$ cat config.mk
export PLATFORM = asap7
export DESIGN_NAME = mult_div_unit_flat
export DESIGN_NICKNAME = d
export VERILOG_FILES = /design/src/rtl/mult_div_if.sv /design/src/rtl/mult_div_unit.sv /design/src/flat_wrapper.sv
export SDC_FILE = /design/constraint.sdc
export NUM_CORES = 1
export LEC_CHECK = 0
export BUFFER_PORTS_ARGS = -buffer_cell BUFx2_ASAP7_75t_R
export CORE_MARGIN = 1.5
export CORE_UTILIZATION = 55
export CORNER = TC
export DETAILED_ROUTE_END_ITERATION = 10
export HOLD_SLACK_MARGIN = 6.0
export PLACE_DENSITY = 0.75
export SLEW_MARGIN = 20
export SYNTH_ARGS = -nofsm -noshare
export SYNTH_HDL_FRONTEND = slang
export SYNTH_SLANG_ARGS = --single-unit
$ cat constraint.sdc
# times in ps, capacitances in fF
create_clock -name clk -period 800 [get_ports clk]
set_input_delay 80 -clock clk [delete_from_list [all_inputs] [get_ports clk]]
set_output_delay 80 -clock clk [all_outputs]
set_load 10 [all_outputs]
$ cat src/rtl/mult_div_if.sv
// Handshake and result bundle between the execute stage and the iterative
// multiply/divide unit.
interface mult_div_if #(
    parameter int unsigned WIDTH = 32
);
    logic             start;
    logic [1:0]       op;
    logic [WIDTH-1:0] src_a;
    logic [WIDTH-1:0] src_b;
    logic             hi_we;
    logic             lo_we;
    logic [WIDTH-1:0] wdata;
    logic             busy;
    logic             done;
    logic             div_by_zero;
    logic [WIDTH-1:0] hi;
    logic [WIDTH-1:0] lo;

    modport master (
        output start, op, src_a, src_b, hi_we, lo_we, wdata,
        input  busy, done, div_by_zero, hi, lo
    );

    modport slave (
        input  start, op, src_a, src_b, hi_we, lo_we, wdata,
        output busy, done, div_by_zero, hi, lo
    );
endinterface

$ cat src/rtl/mult_div_unit.sv
// Iterative MULT/MULTU/DIV/DIVU unit holding the architectural HI/LO registers.
// Operates on magnitudes and applies result signs once, in the FINISH cycle.
module mult_div_unit #(
    parameter int unsigned WIDTH = 32
) (
    input  logic         clk,
    input  logic         rst_n,
    mult_div_if.slave    bus
);
    localparam int unsigned CW = $clog2(WIDTH);
    localparam logic [CW-1:0] LAST_ITER = CW'(WIDTH - 1);
    localparam logic [CW-1:0] ONE_ITER  = CW'(1);

    typedef enum logic [1:0] {IDLE, CALC, FINISH} state_t;

    state_t               state, state_next;
    logic [CW-1:0]        iter;
    logic                 is_div, neg_lo, neg_hi, zero_div;
    logic [WIDTH-1:0]     opnd, a_raw;
    logic [2*WIDTH-1:0]   acc, acc_step, prod_s;
    logic [WIDTH:0]       mul_sum, div_trial;
    logic [WIDTH-1:0]     mag_a, mag_b, hi_res, lo_res, quo, rem;
    logic [WIDTH-1:0]     hi_q, lo_q;
    logic                 done_q, dbz_q;
    logic                 sign_a, sign_b, launch, busy_c;

    always_ff @(posedge clk or negedge rst_n) begin
        if (!rst_n) state <= IDLE;
        else        state <= state_next;
    end

    always_comb begin
        state_next = state;
        case (state)
            IDLE:    if (bus.start) state_next = CALC;
            CALC:    if (iter == LAST_ITER) state_next = FINISH;
            FINISH:  state_next = IDLE;
            default: state_next = IDLE;
        endcase
    end

    always_comb begin
        busy_c = (state != IDLE);
        launch = (state == IDLE) && bus.start;
    end

    always_comb begin
        sign_a = bus.op[0] & bus.src_a[WIDTH-1];
        sign_b = bus.op[0] & bus.src_b[WIDTH-1];
        mag_a  = sign_a ? -bus.src_a : bus.src_a;
        mag_b  = sign_b ? -bus.src_b : bus.src_b;
    end

    // acc holds {partial product, remaining multiplier} for multiply and
    // {partial remainder, remaining dividend / quotient bits} for divide.
    always_comb begin
        mul_sum   = {1'b0, acc[2*WIDTH-1:WIDTH]} + (acc[0] ? {1'b0, opnd} : '0);
        div_trial = {acc[2*WIDTH-1:WIDTH], acc[WIDTH-1]} - {1'b0, opnd};
        if (!is_div)
            acc_step = {mul_sum, acc[WIDTH-1:1]};
        else if (div_trial[WIDTH])
            acc_step = {acc[2*WIDTH-2:0], 1'b0};
        else
            acc_step = {div_trial[WIDTH-1:0], acc[WIDTH-2:0], 1'b1};
    end

    always_comb begin
        prod_s = neg_lo ? -acc : acc;
        quo    = neg_lo ? -acc[WIDTH-1:0] : acc[WIDTH-1:0];
        rem    = neg_hi ? -acc[2*WIDTH-1:WIDTH] : acc[2*WIDTH-1:WIDTH];
        if (zero_div) begin
            hi_res = a_raw;
            lo_res = '1;
        end else if (is_div) begin
            hi_res = rem;
            lo_res = quo;
        end else begin
            hi_res = prod_s[2*WIDTH-1:WIDTH];
            lo_res = prod_s[WIDTH-1:0];
        end
    end

    always_ff @(posedge clk or negedge rst_n) begin
        if (!rst_n) begin
            iter     <= '0;
            is_div   <= 1'b0;
            neg_lo   <= 1'b0;
            neg_hi   <= 1'b0;
            zero_div <= 1'b0;
            opnd     <= '0;
            a_raw    <= '0;
            acc      <= '0;
        end else if (launch) begin
            iter     <= '0;
            is_div   <= bus.op[1];
            neg_lo   <= sign_a ^ sign_b;
            neg_hi   <= sign_a;
            zero_div <= bus.op[1] && (bus.src_b == '0);
            opnd     <= bus.op[1] ? mag_b : mag_a;
            a_raw    <= bus.src_a;
            acc      <= {{WIDTH{1'b0}}, (bus.op[1] ? mag_a : mag_b)};
        end else if (state == CALC) begin
            iter <= iter + ONE_ITER;
            acc  <= acc_step;
        end
    end

    always_ff @(posedge clk or negedge rst_n) begin
        if (!rst_n) begin
            hi_q   <= '0;
            lo_q   <= '0;
            done_q <= 1'b0;
            dbz_q  <= 1'b0;
        end else begin
            done_q <= (state == FINISH);
            dbz_q  <= (state == FINISH) && zero_div;
            if (state == FINISH) begin
                hi_q <= hi_res;
                lo_q <= lo_res;
            end else if (state == IDLE && !bus.start) begin
                if (bus.hi_we) hi_q <= bus.wdata;
                if (bus.lo_we) lo_q <= bus.wdata;
            end
        end
    end

    assign bus.busy        = busy_c;
    assign bus.done        = done_q;
    assign bus.div_by_zero = dbz_q;
    assign bus.hi          = hi_q;
    assign bus.lo          = lo_q;
endmodule

$ cat src/flat_wrapper.sv
// flat-port wrapper written by rule: the top's interface ports become plain ports
module mult_div_unit_flat 
#(
    parameter int unsigned WIDTH = 32
)
  (clk, rst_n, bus_start, bus_op, bus_src_a, bus_src_b, bus_hi_we, bus_lo_we, bus_wdata, bus_busy, bus_done, bus_div_by_zero, bus_hi, bus_lo);
  mult_div_if #(.WIDTH(WIDTH)) bus_i ();
  input  logic clk;
  input  logic rst_n;
  input wire logic [$bits(bus_i.start)-1:0] bus_start;
  input wire logic [$bits(bus_i.op)-1:0] bus_op;
  input wire logic [$bits(bus_i.src_a)-1:0] bus_src_a;
  input wire logic [$bits(bus_i.src_b)-1:0] bus_src_b;
  input wire logic [$bits(bus_i.hi_we)-1:0] bus_hi_we;
  input wire logic [$bits(bus_i.lo_we)-1:0] bus_lo_we;
  input wire logic [$bits(bus_i.wdata)-1:0] bus_wdata;
  output wire logic [$bits(bus_i.busy)-1:0] bus_busy;
  output wire logic [$bits(bus_i.done)-1:0] bus_done;
  output wire logic [$bits(bus_i.div_by_zero)-1:0] bus_div_by_zero;
  output wire logic [$bits(bus_i.hi)-1:0] bus_hi;
  output wire logic [$bits(bus_i.lo)-1:0] bus_lo;
  assign bus_i.start = bus_start;
  assign bus_i.op = bus_op;
  assign bus_i.src_a = bus_src_a;
  assign bus_i.src_b = bus_src_b;
  assign bus_i.hi_we = bus_hi_we;
  assign bus_i.lo_we = bus_lo_we;
  assign bus_i.wdata = bus_wdata;
  assign bus_busy = bus_i.busy;
  assign bus_done = bus_i.done;
  assign bus_div_by_zero = bus_i.div_by_zero;
  assign bus_hi = bus_i.hi;
  assign bus_lo = bus_i.lo;
  mult_div_unit #(.WIDTH(WIDTH)) u_core (.clk(clk), .rst_n(rst_n), .bus(bus_i));
endmodule
## Word-level counts from Yosys, hierarchy flattened

Cells that the tools add are included.

- $add $sub $neg: 8
- Equality and inequality tests: 5
- Muxes and demuxes: 27
- Bitwise operators: 3
- Reductions and logical operators: 15

Operators with widths:

| kind | count |
|---|---|
| $mux 32 | 17 |
| $mux 64 | 5 |
| $neg 32->32 | 4 |
| $neg 64->64 | 1 |
| $add 32x33->33 | 1 |
| $sub 33x32->33 | 1 |
| $logic_not 32->1 | 1 |
| $mux 5 | 2 |
| $reduce_bool 2->1 | 5 |
| $reduce_and 2->1 | 3 |
| $add 5x1->5 const B | 1 |
| $eq 5x5->1 const B | 1 |
| $logic_and 1x1->1 | 4 |
| $mux 2 | 2 |
| $pmux 2 s2 | 1 |
| $and 1x1->1 | 2 |
| $eq 2x1->1 const B | 1 |
| $eq 2x2->1 const B | 1 |
| $logic_not 2->1 | 1 |
| $ne 2x1->1 const B | 1 |
| $ne 2x2->1 const B | 1 |
| $logic_not 1->1 | 1 |
| $xor 1x1->1 | 1 |

- Register bits after elaboration: 205
- Input port bits: 103
- Output and inout port bits: 67
- Word-level logic and storage cells: 71

## Logic depth before layout (Yosys ltp)

Gate-level depths: netlist of run 1.

- Depth in word-level cells: 5
- Mapped depth: 17
- Gate-level depth less buffers: 12

## Worst setup path after synthesis of run 1

Ideal clock, no wire load.

- Path type: register to register
- From: reg u_core.acc[0]
- To: reg u_core.acc[55]
- Data arrival time: 595.2 ps
- Data required time: 791.5 ps
- Setup slack: 196.2 ps
- Cell stages (with the launch flop): 18
- Path buffers: 5
- Clock period less this slack: 603.8 ps
- Path through: DFFASRHQNx1 BUFx2 BUFx2 BUFx2 BUFx2 BUFx2 OR3x1 FAx1 INVx1 OR4x1 OA21x2 AO31x2 OA211x2 OA22x2 OA222x2 OA22x2 XNOR2x2 AO222x2

- Cells in the longest elaborated chain, start to end: 5

RTL lines:

| what | line | text |
|---|---|---|
| start: declaration | mult_div_unit.sv:20 | `logic [2*WIDTH-1:0] acc, acc_step, prod_s;` |
| start signal: assignment | mult_div_unit.sv:101 | `acc <= {{WIDTH{1'b0}}, (bus.op[1] ? mag_a : mag_b)};` |
| start signal: assignment | mult_div_unit.sv:104 | `acc <= acc_step;` |
| $mux 32 | mult_div_unit.sv:57 | `mul_sum = {1'b0, acc[2*WIDTH-1:WIDTH]} + (acc[0] ? {1'b0, opnd} : '0);` |
| $add 32x33->33 | mult_div_unit.sv:57 |  |
| $mux 64 | mult_div_unit.sv:59 | `if (!is_div)` |
| $mux 64 | mult_div_unit.sv:102 | `end else if (state == CALC) begin` |
| $mux 64 | mult_div_unit.sv:93 | `end else if (launch) begin` |

No other way between the ends. The select of a mux whose other input is x is not followed.
A chain may end at the register's enable or synchronous reset.

## Worst setup path in the final report of run 1

Same ends and word-level chain as after synthesis.

==> results of run 1 <==
==> state kept, by name, indices dropped and copies added, names as in the netlist <==
name                    count
u_core.bus.done             1
u_core.neg_lo               1
u_core.a_raw               32
u_core.bus.lo              32
u_core.bus.hi              32
u_core.is_div               1
u_core.zero_div             1
u_core.state                2
u_core.iter                 5
u_core.acc                 64
u_core.bus.div_by_zero      1
u_core.neg_hi               1
u_core.opnd                32
==> kinds of logic (layout without fill, tap and decap cells) <==
family          count (synthesis)  in the layout  synth area share, %
xor+xnor                      265            265                14.06
flops                         205            205                25.70
fa+ha+maj                      45             45                2.001
buf+inv                       353            377                6.976
other cells                     1            205              0.01446
simple gates                  737            737                22.14
compound gates                799            799                29.11
==> final cells by class <==
type,count,area (µm²)
Clock buffer,19,4.928
Clock inverter,5,0.6998
Fill cell,2881,221.0
Inverter,161,7.100
Multi-Input combinational cell,1846,203.6
Sequential cell,205,77.71
Tap cell,172,5.016
Tie cell,205,8.967
Timing Repair Buffer,192,15.18
==> routing by layer <==
metal | wire [µm] | GRT usage, % | vias up
M7 | 6 | 0.1035 | -
M6 | 3 | 0 | 2
M5 | 247 | 2.275 | 6
M4 | 1513 | 5.187 | 245
M3 | 4258 | 29.22 | 2462
M2 | 2887 | 34.42 | 13950
M1 | - | - | 8698
==> metrics by stage <==
stage | area, µm² | hold slack (ps) | power (µW)
floorplan | 311.4 | 55.08 | 3191
global placement | 316.6 | 57.08 | 3527
detailed placement | 316.9 | 57.89 | 3555
CTS | 322.6 | 17.70 | 3810
global route | 323.2 | 16.23 | 3947
finish | 323.2 | 18.07 | 3858
==> Yosys cell counts, types with 5 or more instances <==
library cell    n  share of area (%)
AO32x1         22               0.85
NOR2x1        115                3.3
OA21x2        168                5.7
OR4x1          30                1.0
XNOR2x2       230                 12
OR3x1          83                2.4
XOR2x2         34                1.8
AO21x1        309                8.9
AND3x1         83                2.4
NOR3x1          5               0.27
OA31x2          7               0.51
OR5x1          19               0.73
AOI22x1        11               0.53
DFFASRHQNx1   205                 26
AO221x1        35                1.7
AO222x2        14               0.81
OR2x2          70                2.0
MAJx2          43                1.9
AND4x1         38                1.3
AO22x1          8               0.35
OA211x2        73                2.8
AOI21x1        57                2.2
NAND2x1        69                2.0
AND5x1         15               0.58
OA222x2        16               0.93
AOI211x1       16               0.93
OAI21x1        40                1.5
BUFx2         190                4.6
OA22x2          8               0.39
INVx1         159                2.3
AND2x2        208                6.0
==> how the worst max path moves through the flow <==
stage,startpoint,endpoint
final,u_core.acc[0],u_core.acc[55]
after global routing,u_core.acc[0],u_core.acc[55]
after CTS,u_core.acc[0],u_core.acc[55]
after detailed placement,u_core.acc[0],u_core.acc[55]
after global placement,u_core.acc[0],u_core.acc[55]
after floorplan,u_core.acc[0],u_core.acc[55]
==> power by group through the flow <==
| stage | clock network [µW] | logic, µW | registers, µW |
|---|---|---|---|
| finish | 254 | 2780 | 828 |
| global route | 263 | 2850 | 836 |
| CTS | 254 | 2740 | 817 |
| detailed placement | 0 | 2730 | 824 |
| global placement | 0 | 2710 | 819 |
| floorplan | 0 | 2550 | 637 |
==> critical path, stage by stage (launching register included) <==
cell and delay, ps:
DFFASRHQNx1 130, BUFx6f 74, NOR3x1 48, OR4x1 46
AO32x1 33, AO31x2 25, OA211x2 35, OA22x2 31
OA222x2 37, OA22x2 30, XNOR2x2 27, AO222x2 38
==> what timing repair did <==
item / CTS / global route
hold endpoints to repair: 5 / 0
endpoints found under the setup margin: 0 / 0
hold buffers: 1 / 0
==> impl_metrics.tcl, run 1 <==
set metrics [dict create \
    switchingPower_uw 1762 \
    die-area_um2 699.6 \
    ys.flop_type "DFFASRHQNx1" \
    path_class "flop to flop" \
    fin_crit_sh_pct 71.79 \
    skew_ps 7.884 \
    drt-total-wl_mm 8.917 \
    dp_slack_ps 224.3 \
    clock_latency_ps 85 \
    syn_inst 2405 \
    ctsLongestPathBuffers 3 \
    seqPwrFrac_pct 21.5 \
    port_buffers 169 \
    min-delay-path-class "input pin to async pin" \
    tns_ps 0 \
    layout_setup_ws_ps 225.7 \
    rows 86 \
    grt_pass1_vias 21110 \
    track_usage_pct 14.60 \
    syn_to_final_growth_pct 6.865 \
    tightest_slew_ps 252.9 \
    dr_total_vias 25370 \
    intPower_uw 2095 \
    final_common_cell "AO21x1" \
    slew_headroom_pct 20.98 \
    cts_buffers 15 \
    max_freq_mhz 1741 \
    switching_share_pct 45.68 \
    worstRegToRegCells 11 \
    drt_iter0_drc 788 \
    syn-cell-area_um2 302.4 \
    startpoint_type "flop" \
    wl_per_cell_um 3.179 \
    place.gp.congestion 0.6439 \
    async_flop_share_pct 100.0 \
    via_per_inst 9.043 \
    cts_resized 0 \
    finalHoldViolations 0 \
    p_comb_share_pct 71.9 \
    status "complete, no violations" \
    first_pass_iters 6 \
    cap_violations 0 \
    seq_area_frac_synth_pct 25.70 \
    worst-path-max-fanout 86 \
    r2r_end "u_core.acc[55]" \
    rsz0062_at_grt "no" \
    io_pins 170 \
    cp.arrival_ps 649 \
    start_util_pct 55.58 \
    r2r-start "u_core.acc[0]" \
    die_h_um 26.45 \
    powerDensity_nw_per_um2 11940 \
    path_clk_slew_ps 17 \
    ys_types 42 \
    synth_seq_cells 205 \
    syn_avg_cell_area_um2 0.1258 \
    cts.sinks 205 \
    fin_nets 2731 \
    ant_nets 0 \
    place_inst 2778 \
    dp_hpwl_mm 6.772 \
    cp-end-kind "flop" \
    cts_tree "done" \
    peakVddDrop_v 0.003514 \
    grt_overflow 0 \
    grt_max_degree 104 \
    layout-drive-gt1-share_pct 41.78 \
    final-setup-viol-count 0 \
    cts-root-buf "BUFx8" \
    grt_first_pass_wirelength_mm 12.84 \
    die_w_um 26.45 \
    clockPowerShare_pct 6.6 \
    ctsHtreeMaxLevel 1 \
    final_cell_mix "308 x AO21x1, 230 x XNOR2x2, 208 x AND2x2" \
    diodes 0 \
    report.final.slew_viol_count 0 \
    fin_util_pct 59.39 \
    p_leak_uw 0.2386 \
    fin_cells 2805 \
    postCtsSetupBuffers 0 \
    core-area_um2 544.2 \
    r2r_slack_ps 226 \
    fin_crit_ps 574.3 \
    post-route-drc-count 0 \
    required_ps 875 \
    ys_warn_count 1 \
]
Note: power is estimated with default switching activity, not from simulation.
==> run 2, diff against run 1 <==
Settings changed: PLACE_DENSITY 0.75 to 0.78.
Clock period 800 ps to 469 ps, I/O delays scaled along.
==> run 2 against run 1 <==
The flow now finishes with violations (negative setup slack); wire length is 5.6% higher; core utilization is 4.8 points higher; count of clock-buffer cells in the layout stayed put; design area is 8.0% higher; sequential cell count stayed put; fmax is 21% higher; highest routed layer is now M6.
==> impl_metrics.tcl, run 2 (synthesis results as in run 1) <==
set metrics [dict create \
    status "finished, violations left" \
    ctsHtreeMaxLevel 1 \
    die-area_um2 699.6 \
    drt_iter0_drc 744 \
    dr_total_vias 27030 \
    cts.sinks 205 \
    cpPeakStageDelay_ps 66 \
    fin_crit_sh_pct 101.3 \
    regMostFlops "u_core.acc" \
    syn_to_final_growth_pct 15.46 \
    core-area_um2 544.2 \
    max_freq_mhz 2104 \
    power.total_uw 6977 \
    peakVddDrop_v 0.007810 \
    startpoint_type "flop" \
    violations "negative setup slack" \
    via_per_inst 8.724 \
    post-route-drc-count 0 \
    finalHoldViolations 0 \
    drt-total-wl_mm 9.415 \
    fin_crit_ps 475.3 \
    slowest_stage "DFFASRHQNx1" \
    io_pins 170 \
    m4_length_mm 1.677 \
    clock_latency_ps 89 \
    cp-end-kind "flop" \
    final_common_cell "AO21x1" \
    final_cell_mix "306 x AO21x1, 275 x BUFx2, 230 x XNOR2x2" \
    cts_buffers 15 \
    track_usage_pct 15.43 \
    die_h_um 26.45 \
    wl_per_cell_um 3.039 \
    layout-drive-gt1-share_pct 47.78 \
    slew_headroom_pct 32.86 \
    fin_nets 3022 \
    final-setup-viol-count 2 \
    crit_family "compound AO/OA/AOI/OAI gates" \
    path_cells "BUFx6f -> OR2x2 -> FAx1 -> INVx1 -> OR4x1 -> OA21x2 -> AO31x2 -> OA211x2 -> OA22x2 -> OA222x2 -> OA22x2 -> XNOR2x2 -> AO222x2" \
    dp_hpwl_mm 7.275 \
    first_pass_iters 4 \
    cts-root-buf "BUFx8" \
    rsz0062_at_grt "yes" \
    port_buffers 169 \
    diodes 0 \
    final_area_um2 349.2 \
    grt_max_degree 100 \
    cts_tree "done" \
    ant_nets 0 \
    crit_buf_inv 2 \
    wl_m3_mm 4.494 \
    place.gp.congestion 0.6533 \
    largest_reg_flops 64 \
    placed_cell_area_um2 332.4 \
    fin_util_pct 64.17 \
    skew_ps 10.27 \
    cap_violations 0 \
    wl_m2_mm 2.817 \
    grt_overflow 0 \
    powerDensity_nw_per_um2 19980 \
    ctsLongestPathBuffers 3 \
    path_class "flop to flop" \
    grt_first_pass_wirelength_mm 13.65 \
    min-delay-path-class "input pin to flop" \
    start_util_pct 55.58 \
    path_clk_slew_ps 24 \
    report.final.slew_viol_count 0 \
    layout_setup_ws_ps -6.274 \
    required_ps 548 \
    fill_cells 2727 \
    cp.arrival_ps 554 \
    tightest_slew_ps 214.9 \
    rows 86 \
    grt_pass1_vias 23120 \
    p_leak_uw 0.2709 \
    crit_top_cell "OA22x2" \
    worst-path-max-fanout 5 \
    die_w_um 26.45 \
]
run 2: cell types whose count changed in the layout (fill, tap and decap cells not counted), moves of 2 or more:
| cell | delta |
|---|---|
| AO21x1 | -2 |
| BUFx3 | +171 |
| INVx3 | +4 |
| AO21x2 | +2 |
| BUFx2 | +104 |
| BUFx4f | +2 |
| INVx6 | -2 |
| BUFx12f | +2 |
| BUFx24 | +2 |
| BUFx6f | +9 |
run 2: routing by layer:
metal,vias to the layer above,part of all wire (%),track usage (%)
M1,9282,-,-
M2,14440,30,34.87
M3,2961,48,31.05
M4,335,18,5.439
M5,10,4.4,3.987
M6,0,0.096,0
M7,-,0,0
run 2: area by class of cell:
class | instances | area, µm² | area share, %
clock buffer | 19 | 4.899 | 1.403
tie | 205 | 8.967 | 2.568
tap | 172 | 5.016 | 1.436
sequential | 205 | 77.71 | 22.26
multi-input combinational | 1846 | 204.0 | 58.41
inverter | 161 | 7.115 | 2.038
timing repair buffer | 483 | 40.65 | 11.64
clock inverter | 7 | 0.8602 | 0.2464
run 2: report_power, final:
group / switching, µW / internal, µW
clock network: 210 / 226
registers: 248 / 898
logic: 2660 / 2740
total: 3110 / 3860
run 2: repair_timing:
item | 4_1_cts | 5_1_grt
gates cloned | 1 | 1
setup buffers | 5 | 11
endpoints found under the hold margin | 116 | 20
endpoints found under the setup margin | 21 | 26
pin swaps | 1 | 9
resized for setup | 3 | 14
hold buffers | 99 | 5
run 2: worst min-delay path, cell delays in order:
cell,delay (ps)
BUFx2,15
BUFx2,26
AO21x1,25
run 2: through the flow:
stage               hold slack, ps  setup TNS, ps  setup WS, ps  std cells
detailed placement           57.06         -65.23        -13.92       2948
CTS                          6.396              0         1.143       3079
global route                 6.310         -27.72        -10.13       3098
finish                       7.250         -7.915        -6.274       3098
floorplan                    25.74         -264.2        -58.86       2609
global placement             57.10         -14.14        -7.958       2948
run 2: worst paths after layout:
path	slack, ps	endpoint	start	cells past startpoint
setup / recovery	-6	u_core.acc[55]	u_core.acc[0]	13
hold / removal	7	u_core.a_raw[25]	bus_src_a[25]	3
setup reg to reg	-6	u_core.acc[55]	u_core.acc[0]	13
hold reg to reg	59	u_core.bus.lo[16]	u_core.bus.lo[16]	1
max in group asynchronous	283	u_core.acc[57]	rst_n	7
min in group asynchronous	22	u_core.bus.hi[8]	rst_n	5
==> run 3, diff against run 2 <==
Settings changed: SKIP_CTS_REPAIR_TIMING set to 1.
==> run 3 against run 2 <==
The run still ends with negative setup slack unresolved; global-route usage is 0.29 points lower; critical path depth decreased by 1; cell count rose by 0.23%; fmax decreased by 2.7%; design area increased by 0.60%; sequential power about the same; combinational power rose by 2%; total power grew 1.6%; clock skew shrank 1.4 ps; critical endpoint unchanged; largest power group unchanged.
==> impl_metrics.tcl, run 3 (synthesis results as in run 1) <==
set metrics [dict create \
    track_usage_pct 15.13 \
    dr_total_vias 26990 \
    cpPeakStageDelay_ps 85 \
    holdCritStartpoint "bus_src_a[25]" \
    intPower_uw 3936 \
    seqPwrFrac_pct 16.2 \
    die_h_um 26.45 \
    worstRegToRegCells 12 \
    path_class "flop to flop" \
    regMostFlops "u_core.acc" \
    cp.arrival_ps 568 \
    seqCellArea_um2 77.71 \
    core-area_um2 544.2 \
    final_common_cell "AO21x1" \
    layout_setup_ws_ps -19.69 \
    violations "negative setup slack" \
    p_comb_share_pct 77.6 \
    switchingPower_uw 3149 \
    fill_cells 2699 \
    ctsHtreeMaxLevel 1 \
    startpoint_type "flop" \
    rsz0062_at_grt "yes" \
    port_buffers 169 \
    crit_start "u_core.acc[0]" \
    ant_nets 0 \
    r2r_slack_ps -20 \
    cap_violations 0 \
    tns_ps -69.56 \
    drt_iter0_drc 809 \
    fin_util_pct 64.55 \
    path_clk_slew_ps 21 \
    crit_top_cell "OA22x2" \
    grt_pass1_vias 22380 \
    cts_tree "done" \
    status "finished, violations left" \
    die_w_um 26.45 \
    tightest_slew_ps 215.5 \
    fin_crit_ps 488.7 \
    ctsLongestPathBuffers 3 \
    die-area_um2 699.6 \
    report.final.slew_viol_count 0 \
    io_pins 170 \
    post-route-drc-count 0 \
    largest_reg_flops 64 \
    finalHoldViolations 0 \
    dp_hpwl_mm 7.275 \
    final_cell_mix "306 x AO21x1, 274 x BUFx2, 230 x XNOR2x2" \
    grt_max_degree 100 \
    wl_per_cell_um 3.039 \
    holdPathStages 3 \
    r2r_end "u_core.acc[55]" \
    required_ps 548 \
    grt_first_pass_wirelength_mm 13.37 \
    first_pass_iters 4 \
    cts-root-buf "BUFx8" \
    worst-path-max-fanout 6 \
    final-setup-viol-count 10 \
    cts.sinks 205 \
    cts_buffers 15 \
    slew_headroom_pct 32.66 \
    place.gp.congestion 0.6533 \
    drt-total-wl_mm 9.436 \
    min-delay-path-class "input pin to flop" \
    multi_input_area_um2 204.9 \
    start_util_pct 55.58 \
    skew_ps 8.832 \
    grt_overflow 0 \
    max_freq_mhz 2046 \
    clock_latency_ps 88 \
    via_per_inst 8.692 \
    powerDensity_nw_per_um2 20170 \
    path_cells "OR3x1 -> FAx1 -> INVx1 -> OR4x1 -> OA21x2 -> AO31x2 -> OA211x2 -> OA22x2 -> OA222x2 -> OA22x2 -> XNOR2x2 -> AO222x2" \
    p_leak_uw 0.2741 \
    peakVddDrop_v 0.007391 \
    clockPowerShare_pct 6.1 \
    syn_to_final_growth_pct 16.15 \
    rows 86 \
    crit_family "compound AO/OA/AOI/OAI gates" \
    fin_crit_sh_pct 104.2 \
    crit_buf_inv 1 \
    fin_nets 3029 \
    r2r-start "u_core.acc[0]" \
    slowest_stage "DFFASRHQNx1" \
    cp-end-kind "flop" \
    diodes 0 \
    switching_share_pct 44.45 \
    holdPathEnd "u_core.a_raw[25]" \
    layout-drive-gt1-share_pct 48.04 \
]
==> run 3: per-layer routing <==
metal  wire length, µm  track usage, %  vias to the layer above
M1                   -               -                     9295
M5                 390           3.834                        4
M6                   0               0                        2
M7                   2               0                        -
M2                2808           34.70                    14500
M3                4535           30.19                     2904
M4                1698           5.236                      285
==> run 3: layout make-up <==
class,count,share of cell area (%)
clock buffers,19,1.395
clock inverters,7,0.2449
inverters,161,2.026
multi-input cells,1846,58.33
flip-flops and latches,205,22.12
well taps,172,1.428
tie cells,205,2.553
repair buffers,490,11.90
==> run 3: worst max-delay path by stage <==
stage,end,slack (ps),cells past startpoint
after CTS,u_core.acc[61],-16,12
after detailed placement,u_core.acc[50],-14,11
after global routing,u_core.acc[55],-24,12
after floorplan,u_core.acc[55],-59,17
after global placement,u_core.acc[50],-8,11
final,u_core.acc[55],-20,12
==> run 3: worst reg2reg max path, stage by stage, from the launching register on <==
cell	delay [ps]
DFFASRHQNx1	85
OR3x1	47
FAx1	35
INVx1	29
OR4x1	40
OA21x2	23
AO31x2	27
OA211x2	36
OA22x2	30
OA222x2	36
OA22x2	28
XNOR2x2	26
AO222x2	38
==> run 3: metrics by stage <==
step	setup slack, ps	hold WS (ps)	cell area (µm²)	total power (µW)	cells
2_1_floorplan	-58.86	25.74	312.1	5463	2609
5_1_grt	-24.30	6.713	351.3	7238	3105
6_report	-19.69	7.284	351.3	7086	3105
4_1_cts	-15.84	-19.50	338.1	6800	2974
3_5_place_dp	-13.92	57.06	332.4	6363	2948
3_3_place_gp	-7.958	57.10	332.4	6311	2948
==> run 3: power groups by stage <==
stage               clock network, µW  registers [µW]  logic [µW]
detailed placement                  0            1150        5210
global route                      451            1160        5620
CTS                               434            1140        5230
finish                            435            1150        5500
floorplan                           0            1090        4380
global placement                    0            1150        5160
